==> config.mk <==
export PLATFORM = ihp-sg13g2
export DESIGN_NAME = alu_multicycle
export DESIGN_NICKNAME = d
export VERILOG_FILES = /design/src/rtl/alu_multicycle.sv
export SDC_FILE = /design/constraint.sdc
export NUM_CORES = 1
export LEC_CHECK = 0
export ABC_AREA = 1
export BUFFER_PORTS_ARGS = -buffer_cell sg13g2_buf_2
export CAP_MARGIN = 20
export CORE_MARGIN = 20
export CORE_UTILIZATION = 50
export CTS_BUF_LIST = sg13g2_buf_8
export CTS_CLUSTER_DIAMETER = 50
export DETAILED_ROUTE_END_ITERATION = 8
export GPL_TIMING_DRIVEN = 1
export HOLD_SLACK_MARGIN = 0.12
export PLACE_DENSITY = 0.83
export SETUP_SLACK_MARGIN = 0.02
export SLEW_MARGIN = 30
export SYNTH_ARGS = -nofsm -noshare
export SYNTH_HDL_FRONTEND = slang
export SYNTH_SLANG_ARGS = --single-unit
==> constraint.sdc <==
create_clock -name clk -period 2.1 [get_ports clk]
set_clock_uncertainty 0.1 [all_clocks]
set_input_delay 0 -clock clk [delete_from_list [all_inputs] [get_ports clk]]
set_output_delay 0 -clock clk [all_outputs]
set_load 0.05 [all_outputs]
==> src/rtl/alu_multicycle.sv <==
// alu_multicycle: single-cycle add/sub/logic, iterative shift and unsigned multiply
// behind a start/ready/done handshake. Results and carry are held in registers.
module alu_multicycle #(
  parameter int unsigned WIDTH   = 16,
  parameter int unsigned SHAMT_W = $clog2(WIDTH)
) (
  input  logic             clk,
  input  logic             reset,
  input  logic             start,
  input  logic [2:0]       opcode,
  input  logic [1:0]       opcode_modifier,
  input  logic [WIDTH-1:0] a,
  input  logic [WIDTH-1:0] b,
  output logic             ready,
  output logic             done,
  output logic [WIDTH-1:0] d,
  output logic [WIDTH-1:0] d_high,
  output logic             carry,
  output logic             a_is_zero
);

  // Counter must hold WIDTH (multiply iterations), one bit more than a shift amount.
  localparam int unsigned CNT_W  = SHAMT_W + 1;
  localparam int unsigned ADD_W  = WIDTH + 1;
  localparam int unsigned PROD_W = 2 * WIDTH;

  localparam logic [2:0] OP_ADD   = 3'd0;
  localparam logic [2:0] OP_SHIFT = 3'd1;
  localparam logic [2:0] OP_AND   = 3'd2;
  localparam logic [2:0] OP_OR    = 3'd3;
  localparam logic [2:0] OP_XOR   = 3'd4;
  localparam logic [2:0] OP_MUL   = 3'd5;

  typedef enum logic [1:0] {
    S_IDLE  = 2'd0,
    S_SHIFT = 2'd1,
    S_MUL   = 2'd2
  } state_t;

  state_t r_state;
  state_t w_state_next;

  logic               w_ready;
  logic               w_accept;
  logic               w_shift_step;
  logic               w_mul_step;
  logic               w_last;
  logic [SHAMT_W-1:0] w_shamt;

  logic [WIDTH-1:0]   w_b_eff;
  logic               w_cin;
  logic [ADD_W-1:0]   w_add;

  logic [WIDTH-1:0]   w_sh_next;
  logic               w_sh_out;
  logic [ADD_W-1:0]   w_mul_sum;
  logic [PROD_W-1:0]  w_prod_next;

  logic               r_done;
  logic [WIDTH-1:0]   r_d;
  logic [WIDTH-1:0]   r_dh;
  logic               r_carry;
  logic [1:0]         r_mod;
  logic [WIDTH-1:0]   r_sh;
  logic [WIDTH-1:0]   r_mc;
  logic [PROD_W-1:0]  r_prod;
  logic [CNT_W-1:0]   r_cnt;

  assign w_shamt = b[SHAMT_W-1:0];
  assign w_last  = (r_cnt == CNT_W'(1));

  // State register; reset aborts any operation in flight.
  always_ff @(posedge clk) begin
    if (reset) begin
      r_state <= S_IDLE;
    end else begin
      r_state <= w_state_next;
    end
  end

  // Next-state: only non-zero shifts and multiplies leave IDLE.
  always_comb begin
    w_state_next = r_state;
    case (r_state)
      S_IDLE: begin
        if (start) begin
          if ((opcode == OP_SHIFT) && (w_shamt != '0)) begin
            w_state_next = S_SHIFT;
          end else if (opcode == OP_MUL) begin
            w_state_next = S_MUL;
          end
        end
      end
      S_SHIFT, S_MUL: begin
        if (w_last) begin
          w_state_next = S_IDLE;
        end
      end
      default: w_state_next = S_IDLE;
    endcase
  end

  // State decode: handshake and per-cycle datapath enables.
  always_comb begin
    w_ready      = 1'b0;
    w_shift_step = 1'b0;
    w_mul_step   = 1'b0;
    case (r_state)
      S_IDLE:  w_ready      = 1'b1;
      S_SHIFT: w_shift_step = 1'b1;
      S_MUL:   w_mul_step   = 1'b1;
      default: w_ready      = 1'b0;
    endcase
    w_accept = w_ready & start;
  end

  // Adder: subtract inverts B; carry-chaining uses the carry present at accept.
  always_comb begin
    w_b_eff = opcode_modifier[0] ? ~b : b;
    w_cin   = opcode_modifier[1] ? r_carry : opcode_modifier[0];
    w_add   = {1'b0, a} + {1'b0, w_b_eff} + ADD_W'(w_cin);
  end

  // One-bit shift step; the bit leaving the word becomes the candidate carry.
  always_comb begin
    if (r_mod[0]) begin
      w_sh_next = {r_sh[WIDTH-2:0], 1'b0};
      w_sh_out  = r_sh[WIDTH-1];
    end else begin
      w_sh_next = {r_mod[1] & r_sh[WIDTH-1], r_sh[WIDTH-1:1]};
      w_sh_out  = r_sh[0];
    end
  end

  // Shift-add multiply step: conditionally add multiplicand to the high half, then shift right.
  always_comb begin
    w_mul_sum   = {1'b0, r_prod[PROD_W-1:WIDTH]} +
                  (r_prod[0] ? {1'b0, r_mc} : ADD_W'(0));
    w_prod_next = {w_mul_sum, r_prod[WIDTH-1:1]};
  end

  // Datapath: results and carry change only on the edge that raises done.
  always_ff @(posedge clk) begin
    if (reset) begin
      r_done  <= 1'b0;
      r_d     <= '0;
      r_dh    <= '0;
      r_carry <= 1'b0;
      r_mod   <= '0;
      r_sh    <= '0;
      r_mc    <= '0;
      r_prod  <= '0;
      r_cnt   <= '0;
    end else begin
      r_done <= 1'b0;
      if (w_accept) begin
        r_mod  <= opcode_modifier;
        r_sh   <= a;
        r_mc   <= a;
        r_prod <= {{WIDTH{1'b0}}, b};
        r_cnt  <= (opcode == OP_MUL) ? CNT_W'(WIDTH) : CNT_W'(w_shamt);
        case (opcode)
          OP_ADD: begin
            {r_carry, r_d} <= w_add;
            r_dh           <= '0;
            r_done         <= 1'b1;
          end
          OP_AND: begin
            r_d    <= a & b;
            r_dh   <= '0;
            r_done <= 1'b1;
          end
          OP_OR: begin
            r_d    <= a | b;
            r_dh   <= '0;
            r_done <= 1'b1;
          end
          OP_XOR: begin
            r_d    <= a ^ b;
            r_dh   <= '0;
            r_done <= 1'b1;
          end
          OP_SHIFT: begin
            if (w_shamt == '0) begin
              r_d    <= a;
              r_dh   <= '0;
              r_done <= 1'b1;
            end
          end
          OP_MUL: begin
            r_done <= 1'b0;
          end
          default: begin
            r_done <= 1'b1;
          end
        endcase
      end
      if (w_shift_step) begin
        r_sh  <= w_sh_next;
        r_cnt <= r_cnt - CNT_W'(1);
        if (w_last) begin
          r_d     <= w_sh_next;
          r_dh    <= '0;
          r_carry <= w_sh_out;
          r_done  <= 1'b1;
        end
      end
      if (w_mul_step) begin
        r_prod <= w_prod_next;
        r_cnt  <= r_cnt - CNT_W'(1);
        if (w_last) begin
          r_d     <= w_prod_next[WIDTH-1:0];
          r_dh    <= w_prod_next[PROD_W-1:WIDTH];
          r_carry <= |w_prod_next[PROD_W-1:WIDTH];
          r_done  <= 1'b1;
        end
      end
    end
  end

  assign ready     = w_ready;
  assign done      = r_done;
  assign d         = r_d;
  assign d_high    = r_dh;
  assign carry     = r_carry;
  assign a_is_zero = (a == '0);

endmodule

# After elaboration in Yosys (flattened, before gate mapping)
# Index checks and enable logic that the tools add are counted.
# W data, S select, Z words.
[totals]
latch_bits = 0
in_bits = 40
rom_bits = 0
out_inout_bits = 36
memories = 0
reg_bits = 107
ramBits = 0
[classes]
magnitude_cmp = 0
n_mux = 48
reduce_logical = 13
shifts = 0
n_eq_ne = 11
multipliers = 0
bitwise_logic = 6
div_mod_pow = 0
addsub = 4
[op_table]
columns = ["operator", "n"]
rows = [
  ["$mux W16", 17],
  ["$pmux W16 S5", 1],
  ["$mux W32", 2],
  ["$add A16 B16 Y17", 2],
  ["$pmux W16 S2", 1],
  ["$mux W5", 4],
  ["$add A17 B1 Y17", 1],
  ["$mux W1", 17],
  ["$and A16 B16 Y16", 1],
  ["$logic_not A16 Y1", 1],
  ["$not A16 Y16", 1],
  ["$or A16 B16 Y16", 1],
  ["$reduce_or A16 Y1", 1],
  ["$xor A16 B16 Y16", 1],
  ["$mux W2", 4],
  ["$eq A3 B2 Y1 const B", 2],
  ["$eq A3 B3 Y1 const B", 2],
  ["$eq A5 B1 Y1 const B", 1],
  ["$sub A5 B1 Y5 const B", 1],
  ["$logic_not A4 Y1", 1],
  ["$ne A2 B2 Y1 const B", 2],
  ["$pmux W2 S2", 1],
  ["$reduce_bool A2 Y1", 2],
  ["$reduce_bool A4 Y1", 1],
  ["13 further kinds", 14],
]

# Longest topological paths before layout
# Gate-level depths: netlist (run 1).
[depth]
ltp_word = 10
mapped_depth = 29
ltp_nobuf = 28

# Least setup slack after synthesis (run 1)
# OpenSTA, ideal clock, no wires.
[synth_timing]
path_kind = "register -> register"
startpoint = "register r_carry (netlist: carry)"
endpoint = "register r_carry (netlist: carry)"
stages_incl_launch_ff = 27
t_arrival_ns = 2.018
n_path_buf = 0
setup_time_ns = 0.125
slack_ns = -0.143
synth_period_minus_slack_ns = 2.243
path_cell_list = "dfrbpq_1 inv_1 a21oi_2 a21oi_2 o21ai_1 nand2_2 nand2_2 nand2_2 nand2_2 nand2_2 nand2_2 nand2_2 nand2_2 nand3_1 nand2_2 nand3_1 nand2_2 nand3_1 nand2_2 nand3_1 nand2_2 nand2_2 nand2_1 nand3_1 o21ai_1 nand2_2 a21oi_2"
[synth_via]
elab_chain_cells = 8
[synth_rtl]
columns = ["element", "line", "source"]
rows = [
  ["from (decl)", "62", "logic r_carry;"],
  ["from (signal assigned)", "164", "{r_carry, r_d} <= w_add;"],
  ["from (signal assigned)", "204", "r_carry <= w_sh_out;"],
  ["from (signal assigned)", "214", "r_carry <= |w_prod_next[PROD_W-1:WIDTH];"],
  ["$mux W1", "120", "w_cin = opcode_modifier[1] ? r_carry : opcode_modifier[0];"],
  ["$add A17 B1 Y17", "121", "w_add = {1'b0, a} + {1'b0, w_b_eff} + ADD_W'(w_cin);"],
  ["$mux W1", "162", "case (opcode)"],
  ["$mux W1 (*)", "156", "if (w_accept) begin"],
  ["$mux W1", "201", "if (w_last) begin"],
  ["$mux W1 (*)", "198", "if (w_shift_step) begin"],
  ["$mux W1", "211", "if (w_last) begin"],
  ["$mux W1 (*)", "208", "if (w_mul_step) begin"],
]
# Every way passes the cells marked *; elsewhere a longest branch is shown, timed or not.
# A chain may end at the register's enable or synchronous reset.

# Worst setup path after layout (run 1)
[layout_timing]
startpoint = "register r_carry (netlist: carry)"
endpoint = "register r_d[3] (netlist: d[3])"
[layout_via]
elab_chain_cells = 8
[layout_rtl]
columns = ["element", "line", "source"]
rows = [
  ["$mux W1 (*)", "120", ""],
  ["$add A17 B1 Y17 (*)", "121", ""],
  ["$pmux W16 S5 (*)", "162", ""],
  ["$mux W16 (*)", "156", ""],
  ["$mux W16", "201", ""],
  ["$mux W16 (*)", "198", ""],
  ["$mux W16", "211", ""],
  ["$mux W16 (*)", "208", ""],
  ["to (signal assigned)", "179", "r_d <= a ^ b;"],
  ["to (signal assigned)", "202", "r_d <= w_sh_next;"],
  ["to (signal assigned)", "212", "r_d <= w_prod_next[WIDTH-1:0];"],
  ["to (decl)", "60", "logic [WIDTH-1:0] r_d;"],
]
# Marks and branches as above.

==> results.json, run 1 <==
{
  "status": "complete, but fails checks",
  "violations": "max-fanout violations, negative setup slack",
  "worstReg2RegStart": "carry",
  "tap_cells": 0,
  "max_stage_delay_ps": 200,
  "path_class": "reg -> reg",
  "wl_um": 35100,
  "cp.arrival_ps": 2570,
  "peakVddDrop_v": 0.00544,
  "drive_gt1_frac": 0.120,
  "grt_pass1_wl_um": 54100,
  "worst_pin_slew_ps": 546,
  "holdWs_ps": 146,
  "wl_metal4_um": 2420,
  "drv_fanout": 1,
  "setup.worst_path.end_class": "register",
  "viasPerCell": 5.96,
  "setup_ws_ps": -456,
  "final_util": 0.654,
  "synth-xor-area-share": 0.0367,
  "core_um2": 27000,
  "wl_per_cell_um": 23.3,
  "synth_comb_area_leader": "simple AND/OR/NAND/NOR gates",
  "synth_largest_area_cell": "dfrbpq_1",
  "rsz0062_at_grt": "yes",
  "pwr-share-comb": 0.180,
  "grt_pass1_vias": 8412,
  "path_clk_slew_ps": 40,
  "vias": 8975,
  "clock_sinks": 107,
  "wl_metal3_um": 14400,
  "ff2ff_setup_slack_ps": -460,
  "clk_path_buf_depth": 2,
  "num_antenna_cells": 0,
  "numPortBuffers": 75,
  "ys_ff_latch": 107,
  "hp-class": "in -> reg",
  "nets": 1532,
  "finalHoldViolCount": 0,
  "dieArea_um2": 42600,
  "synth_compound_area_frac": 0.226,
  "cts_max_level": 4,
  "clock_latency_ps": 240,
  "post-dp-hpwl_um": 26300,
  "cts_tree": "built",
  "period_share": 1.22,
  "swShare": 0.230,
  "yosysUniqueCellTypes": 32,
  "grt_use_total": 0.109,
  "stdcell_count": 1505,
  "dpl_cell_area_um2": 16000,
  "final.setup.tns_ps": -2860,
  "synth_top_area_share": 0.378,
  "slew_headroom": 0.782,
  "start_util": 0.513,
  "dr.pass1.iters": 5,
  "p_switching_uw": 1150,
  "setup_viol_count_final": 17,
  "min_period_ps": 2560,
  "num_rows": 43,
  "cpMostUsedCell": "buf_1",
  "synth_mux_area_frac": 0,
  "drtIter0Drc": 653,
  "finalWeightedCongestion": 0.516,
  "ant_nets": 0,
  "p_seq_frac": 0.589,
  "synth-simple-area-share": 0.281,
  "r2r_end": "d[3]",
  "crit_slowest_cell": "dfrbpq_2",
  "synth_ff_type": "dfrbpq_1",
  "synth.yosys.warnings": 1,
  "antenna_found_initial": 0,
  "p_per_area_nw_per_um2": 282,
  "io_pins": 76,
  "reg2reg_depth": 29,
  "worstHoldStart": "start",
  "hold_depth": 5,
  "holdPathEnd": "r_mod[0]",
  "ys_seq_area_frac": 0.378,
  "drcViolationCount": 0,
  "internal_power_uw": 3830,
  "synth.cell_area_um2": 13900,
  "synth_area_leaders": "dfrbpq_1, a21oi_1, nand2_1",
  "root_buffer": "buf_8",
  "drt-metal2-wl_um": 18300,
  "grt-ovfl-total": 0,
  "area_delta_synth_final_pct": 27.3,
  "syn_avg_cell_area_um2": 12.7,
  "fin_area_um2": 17600,
  "cts_buffers": 17,
  "p_leak_uw": 0.681,
  "clockPowerShare": 0.231,
  "die_h_um": 206,
  "critPathRequiredTime_ps": 2110,
  "fmax_mhz": 391,
  "synth_cells": 1091,
  "cp_max_fo": 2,
  "maxCapViolCount": 0,
  "die_w_um": 206,
  "startpoint_type": "register",
  "dp_cells": 1375,
  "maxSlewViolCount": 0,
  "grt_max_degree": 17
}
[logic make-up (layout without fill, tap and decap cells)]
| family | Yosys count | count (layout) |
|---|---|---|
| flops | 107 | 107 |
| xor+xnor | 35 | 35 |
| compound gates | 319 | 319 |
| simple gates | 472 | 472 |
| buf+inv | 157 | 465 |
| other cells | 1 | 107 |
[cell usage after synthesis (21+ instances only)]
library cell,n
a21oi_1,159
a221oi_1,21
buf_1,59
dfrbpq_1,107
inv_1,90
nand2_1,191
nand2_2,32
nand2b_1,35
nand3_1,47
nor2_1,95
nor2b_1,30
o21ai_1,97
[area by class of cell]
type,count,area (um2)
Clock buffer,17,401
Clock inverter,15,81.6
Fill cell,1398,9350
Inverter,90,501
Multi-Input combinational cell,826,7630
Sequential cell,107,5250
Tie cell,107,777
Timing Repair Buffer,343,3000
[power by group through the flow]
stage	Clock, uW	Sequential [uW]	Combinational, uW
floorplan	0	2990	474
global placement	0	2960	742
detailed placement	0	2960	760
CTS	1160	2930	835
global route	1230	2940	982
finish	1150	2930	896
[routing by layer]
metal | part of all wire | vias up | global-route usage
Metal1 | - | 4456 | -
Metal2 | 0.52 | 4057 | 0.287
Metal3 | 0.41 | 460 | 0.160
Metal4 | 0.069 | 2 | 0.00264
Metal5 | 0.00020 | - | 0
[critical path, delay by kind of cell (launching register included)]
kind	cells	cell delay [ps]
compound gates	6	650
buf+inv	19	1250
flops	1	200
simple gates	4	220
[stage by stage]
stage                     power (uW)  worst slack (ps)
after floorplan                 3460              -112
after global placement          3700             -87.0
after detailed placement        3720              -218
after CTS                       4930              -147
after global routing            5150              -564
final                           4980              -456
[layout by cell type, fill, tap and decap left out, types with 35 or more instances in the layout]
cell type	synthesis	routed
nand2_2	32	41
o21ai_1	97	97
buf_2	3	98
nand2b_1	35	35
nand3_1	47	47
nand2_1	191	182
tiehi	1	107
a21oi_1	159	150
dlygate4sd3_1	0	37
dfrbpq_1	107	105
inv_1	90	103
nor2_1	95	95
buf_1	59	208
[how the worst max path moves through the flow]
stage | from | end | slack [ps] | cells after the start
finish | carry | d[3] | -460 | 29
global route | carry | d[3] | -560 | 29
CTS | r_prod[0] | carry | -150 | 24
detailed placement | r_prod[0] | carry | -220 | 21
global placement | opcode_modifier[0] | carry | -90 | 27
floorplan | r_prod[0] | carry | -110 | 26
[flip-flops by register name, indices dropped and copies added (netlist names)]
register / count
r_prod: 32
r_mod: 2
r_state: 2
d_high: 16
r_cnt: 5
done: 1
d: 16
r_sh: 16
carry: 1
r_mc: 16
[repair_timing]
action,CTS,global route
gates resized for setup,11,29
setup endpoints to repair,14,22
hold buffers,37,0
pin swaps,8,26
setup buffers,47,33
endpoints found under the hold margin,73,0
No activity file was read; power rests on OpenSTA's default activity.
==> run 2, diff against run 1 <==
--- a/config.mk
+++ b/config.mk
@@ -8,7 +8,7 @@
 export ABC_AREA = 1
 export BUFFER_PORTS_ARGS = -buffer_cell sg13g2_buf_2
 export CAP_MARGIN = 20
-export CORE_MARGIN = 20
+export CORE_MARGIN = 17
 export CORE_UTILIZATION = 50
 export CTS_BUF_LIST = sg13g2_buf_8
 export CTS_CLUSTER_DIAMETER = 50
==> run 2 against run 1 <==
Net effect:
- the flow still finishes with violations (max-fanout violations, negative setup slack)
- die area decreased by 5.7%
- combinational power increased by 0.9%
- first-iteration DRC count grew 19%
- sequential power barely moved
- worst setup slack improved by 130 ps
- utilization is 0.13 points higher
- register-to-register slack gained 130 ps
- clock-buffer cell count did not move
- sequential cell count stayed put
- fmax grew 5.5%
- critical endpoint is now d_high[13]
- largest cell class unchanged
==> results.json, run 2 (synthesized netlist as in run 1, its figures left out) <==
{
  "numPortBuffers": 75,
  "grt_pass1_wl_um": 56000,
  "area_delta_synth_final_pct": 27.6,
  "dp_cells": 1374,
  "finalWeightedCongestion": 0.521,
  "hp-class": "in -> reg",
  "wl_um": 35500,
  "clock_latency_ps": 240,
  "layout_common_cells": "buf_1, nand2_1, a21oi_1",
  "min_period_ps": 2420,
  "clock_sinks": 107,
  "post-place-ws_ps": -249,
  "path_clk_slew_ps": 30,
  "setup.worst_path.end_class": "register",
  "final_common_cell": "buf_1",
  "dr.pass1.iters": 5,
  "cp.arrival_ps": 2430,
  "violations": "max-fanout violations, negative setup slack",
  "dieArea_um2": 40200,
  "drtIter0Drc": 775,
  "r2r_end": "d_high[13]",
  "slew_headroom": 0.731,
  "ant_nets": 0,
  "cts_tree": "built",
  "startpoint_type": "register",
  "grt-ovfl-total": 0,
  "maxSlewViolCount": 0,
  "final_util": 0.655,
  "crit_start": "r_prod[0]",
  "drv_fanout": 1,
  "grt_use_total": 0.119,
  "fmax_mhz": 413,
  "critPathRequiredTime_ps": 2110,
  "wl_per_cell_um": 23.7,
  "holdWs_ps": 158,
  "maxCapViolCount": 0,
  "drive_gt1_frac": 0.125,
  "root_buffer": "buf_8",
  "vias": 9123,
  "setup_ws_ps": -323,
  "cts_buffers": 17,
  "rsz0062_at_grt": "yes",
  "num_antenna_cells": 0,
  "stdcell_count": 1500,
  "cp_max_fo": 6,
  "die_w_um": 200,
  "drcViolationCount": 0,
  "viasPerCell": 6.08,
  "largest-register": "r_prod",
  "core_um2": 27000,
  "path_class": "reg -> reg",
  "largest_reg_flops": 32,
  "start_util": 0.513,
  "finalHoldViolCount": 0,
  "die_h_um": 200,
  "nets": 1527,
  "ff2ff_setup_slack_ps": -320,
  "io_pins": 76,
  "period_share": 1.15,
  "status": "complete, but fails checks",
  "grt_max_degree": 17,
  "worstReg2RegStart": "r_prod[0]",
  "p_per_area_nw_per_um2": 282,
  "crit_end": "d_high[13]",
  "antenna_found_initial": 0,
  "worst_pin_slew_ps": 675,
  "finalPower_uw": 4990,
  "grt_pass1_vias": 8672,
  "peakVddDrop_v": 0.00717,
  "reg2reg_depth": 27,
  "p_leak_uw": 0.679,
  "cts_max_level": 4,
  "num_rows": 43,
  "post-dp-hpwl_um": 26500,
  "tap_cells": 0,
  "fillers": 1382,
  "setup_viol_count_final": 21,
  "clk_path_buf_depth": 2
}
[run 2: changes by cell type in the layout (fill, tap and decap cells not counted), sizes merged]
| cell | change |
|---|---|
| dlygate4sd3 | +3 |
| buf | -8 |
[run 2: layout make-up]
| class | instances | area, um2 | area share |
|---|---|---|---|
| inverter | 90 | 504 | 0.0285 |
| timing repair buffer | 338 | 3020 | 0.171 |
| tie | 107 | 777 | 0.0439 |
| clock buffer | 17 | 401 | 0.0227 |
| clock inverter | 15 | 81.6 | 0.00462 |
| multi-input combinational | 826 | 7650 | 0.433 |
| sequential | 107 | 5250 | 0.297 |
[run 2: timing repair]
item | in CTS | in global routing
hold buffers | 39 | 1
setup buffers | 72 | 20
pin swaps | 11 | 39
endpoints found under the setup margin | 16 | 31
resized for setup | 9 | 37
endpoints found under the hold margin | 70 | 3
[run 2: worst max-delay path, cell delays in order (launching register included)]
cell and delay, ps:
dfrbpq_2 220, nand3_1 130, o21ai_1 180, nand2_2 80, nand2_2 40, nand2_2 50, nand2_2 50, nand2_2 50
nand2_2 40, nand2_2 40, and2_2 90, a21oi_2 80, nand2_2 60, nand2_2 40, nand2_2 50, nand2_2 40
nand2_2 60, o21ai_1 130, nand3_1 160, nand2_2 60, buf_1 70, nand2_1 50, nand2_1 40, nor2b_2 120
buf_1 80, buf_2 90, inv_4 40, a21oi_2 50
[run 2: power by group]
group          internal [uW]  switching [uW]
Sequential              2880            50.5
Combinational            342             562
Clock                    613             540
Total                   3840            1150
[run 2: metrics by stage]
stage               area, um2  TNS, ps
global placement        16000     -182
global route            17700    -7610
detailed placement      16000    -2150
CTS                     17700    -1540
finish                  17700    -4180
floorplan               14600     -202
[run 2: layer usage]
metal,global-route usage,routed length [um],part of all wire,vias to the layer above
Metal1,-,-,-,4437
Metal2,0.310,17700,0.50,4126
Metal3,0.173,14400,0.41,554
Metal4,0.0111,3260,0.092,6
Metal5,0,37,0.0010,-
[run 2: how the worst min path moves through the flow]
stage               startpoint  slack (ps)  depth (start not counted)       end
global route         opcode[0]         200                          6      done
CTS                  opcode[0]         140                          6      done
floorplan                a[10]          20                          2  r_mc[10]
finish               opcode[0]         160                          6      done
global placement          a[0]         130                          3   r_mc[0]
detailed placement        a[0]         140                          3   r_mc[0]
==> run 3, diff against run 2 <==
--- a/config.mk
+++ b/config.mk
@@ -8,6 +8,7 @@
 export ABC_AREA = 1
 export BUFFER_PORTS_ARGS = -buffer_cell sg13g2_buf_2
 export CAP_MARGIN = 20
+export CORE_ASPECT_RATIO = 1.25
 export CORE_MARGIN = 17
 export CORE_UTILIZATION = 50
 export CTS_BUF_LIST = sg13g2_buf_8
==> run 3 against run 2 <==
Net effect:
- the flow still finishes with violations (max-fanout violations, negative setup slack)
- utilization rose by 2.1 points
- sequential power barely moved
- worst setup slack improved by 59 ps
- die area rose by 0.18%
- first-iteration DRC count fell by 1.7%
- largest cell class unchanged
==> results.json, run 3 (synthesized netlist as in run 1, its figures left out) <==
{
  "violations": "max-fanout violations, negative setup slack",
  "dp_cells": 1395,
  "clock_sinks": 107,
  "maxSlewViolCount": 0,
  "finalWeightedCongestion": 0.523,
  "grt_max_degree": 17,
  "setup_ws_ps": -264,
  "drcViolationCount": 0,
  "fmax_mhz": 423,
  "worst_pin_slew_ps": 658,
  "drive_gt1_frac": 0.124,
  "viasPerCell": 5.98,
  "drt-metal2-wl_um": 17900,
  "post-place-ws_ps": -181,
  "start_util": 0.515,
  "dieArea_um2": 40300,
  "antenna_found_initial": 0,
  "wl_um": 35900,
  "rsz0062_at_grt": "yes",
  "die_h_um": 220,
  "dr.pass1.iters": 6,
  "grt_pass1_wl_um": 56500,
  "tap_cells": 0,
  "period_share": 1.13,
  "largest-register": "r_prod",
  "vias": 9257,
  "startpoint_type": "register",
  "cts_tree": "built",
  "layout_common_cells": "buf_1, nand2_1, a21oi_1",
  "post-dp-hpwl_um": 26100,
  "clk_path_buf_depth": 2,
  "drtIter0Drc": 762,
  "maxCapViolCount": 0,
  "stdcell_count": 1549,
  "worstReg2RegStart": "carry",
  "cp.arrival_ps": 2380,
  "final_util": 0.676,
  "ff2ff_setup_slack_ps": -260,
  "setup_viol_count_final": 18,
  "drv_fanout": 1,
  "final.setup.tns_ps": -2650,
  "slew_headroom": 0.738,
  "ant_nets": 0,
  "numPortBuffers": 75,
  "top_layer_used": "Metal5",
  "core_um2": 26900,
  "cp_max_fo": 2,
  "wl_per_cell_um": 23.2,
  "path_clk_slew_ps": 40,
  "setup.worst_path.end_class": "register",
  "status": "complete, but fails checks",
  "p_per_area_nw_per_um2": 279,
  "num_rows": 48,
  "path_class": "reg -> reg",
  "largest_reg_flops": 32,
  "finalPower_uw": 5080,
  "final_common_cell": "buf_1",
  "io_pins": 76,
  "nets": 1576,
  "crit_start": "carry",
  "grt_use_total": 0.121,
  "peakVddDrop_v": 0.00484,
  "cts_buffers": 17,
  "worstHoldStart": "start",
  "finalHoldViolCount": 0,
  "hp-class": "in -> reg",
  "grt-ovfl-total": 0,
  "wl_metal4_um": 4240,
  "grt_pass1_vias": 8799,
  "wl_metal3_um": 13600,
  "p_leak_uw": 0.658,
  "die_w_um": 183,
  "root_buffer": "buf_8",
  "num_antenna_cells": 0,
  "fillers": 1321,
  "area_delta_synth_final_pct": 31.2,
  "cts_max_level": 4,
  "min_period_ps": 2360,
  "critPathRequiredTime_ps": 2120,
  "clock_latency_ps": 240
}
run 3: cell count changes in the layout (fill, tap and decap cells not counted), sizes merged:
| cell | before | now |
|---|---|---|
| buf | 315 | 350 |
| dlygate4sd3 | 40 | 54 |
run 3: area by class of cell:
type / instances / area [um2] / share of cell area
Clock inverter: 15 / 81.6 / 0.00449
Tie cell: 107 / 777 / 0.0427
Clock buffer: 17 / 401 / 0.0221
Inverter: 90 / 503 / 0.0276
Timing Repair Buffer: 387 / 3510 / 0.193
Multi-Input combinational cell: 826 / 7660 / 0.421
Sequential cell: 107 / 5250 / 0.288
run 3: final timing paths:
path,to,depth (start not counted)
worst max-delay path,d[12],24
worst min-delay path,r_mod[0],4
worst max register to register,d[12],24
worst min register to register,d_high[0],2
run 3: metrics by stage:
step	hold WS [ps]	area [um2]
finish	133	18200
global route	142	18200
CTS	122	18100
detailed placement	95.2	16100
global placement	94.7	16100
floorplan	23.0	14600
run 3: critical path, stage by stage (launching register included):
cell      delay [ps]
dfrbpq_2         200
inv_4             30
a21oi_2           80
a21oi_2           80
o21ai_1          140
nand2_2           70
nand2_2           50
nand2_2           60
nand2_2           50
nand2_2           70
buf_2             90
nand3_1           60
nand3_1          120
nand2_2           60
nand3_1           90
nand2_1           70
nand3_1          110
nand2_2           70
nand3_1          100
buf_1            100
buf_1             70
nand2_2           30
o21ai_1          100
o21ai_1          120
a21oi_1          100
run 3: metal layers:
layer / GRT usage / vias up
Metal5: 0 / -
Metal4: 0.0211 / 17
Metal3: 0.164 / 555
Metal2: 0.320 / 4144
Metal1: - / 4541
run 3: timing repair:
item / CTS / global route
hold buffers: 54 / 0
setup buffers: 88 / 24
endpoints found under the hold margin: 68 / 0
gates resized for setup: 8 / 42
gates cloned: 0 / 0
setup endpoints to repair: 12 / 29
pin swaps: 16 / 33
run 3: report_power, final:
group / switching [uW] / total (uW) / internal [uW]
registers: 49.6 / 2930 / 2880
logic: 582 / 971 / 389
clock network: 564 / 1180 / 614
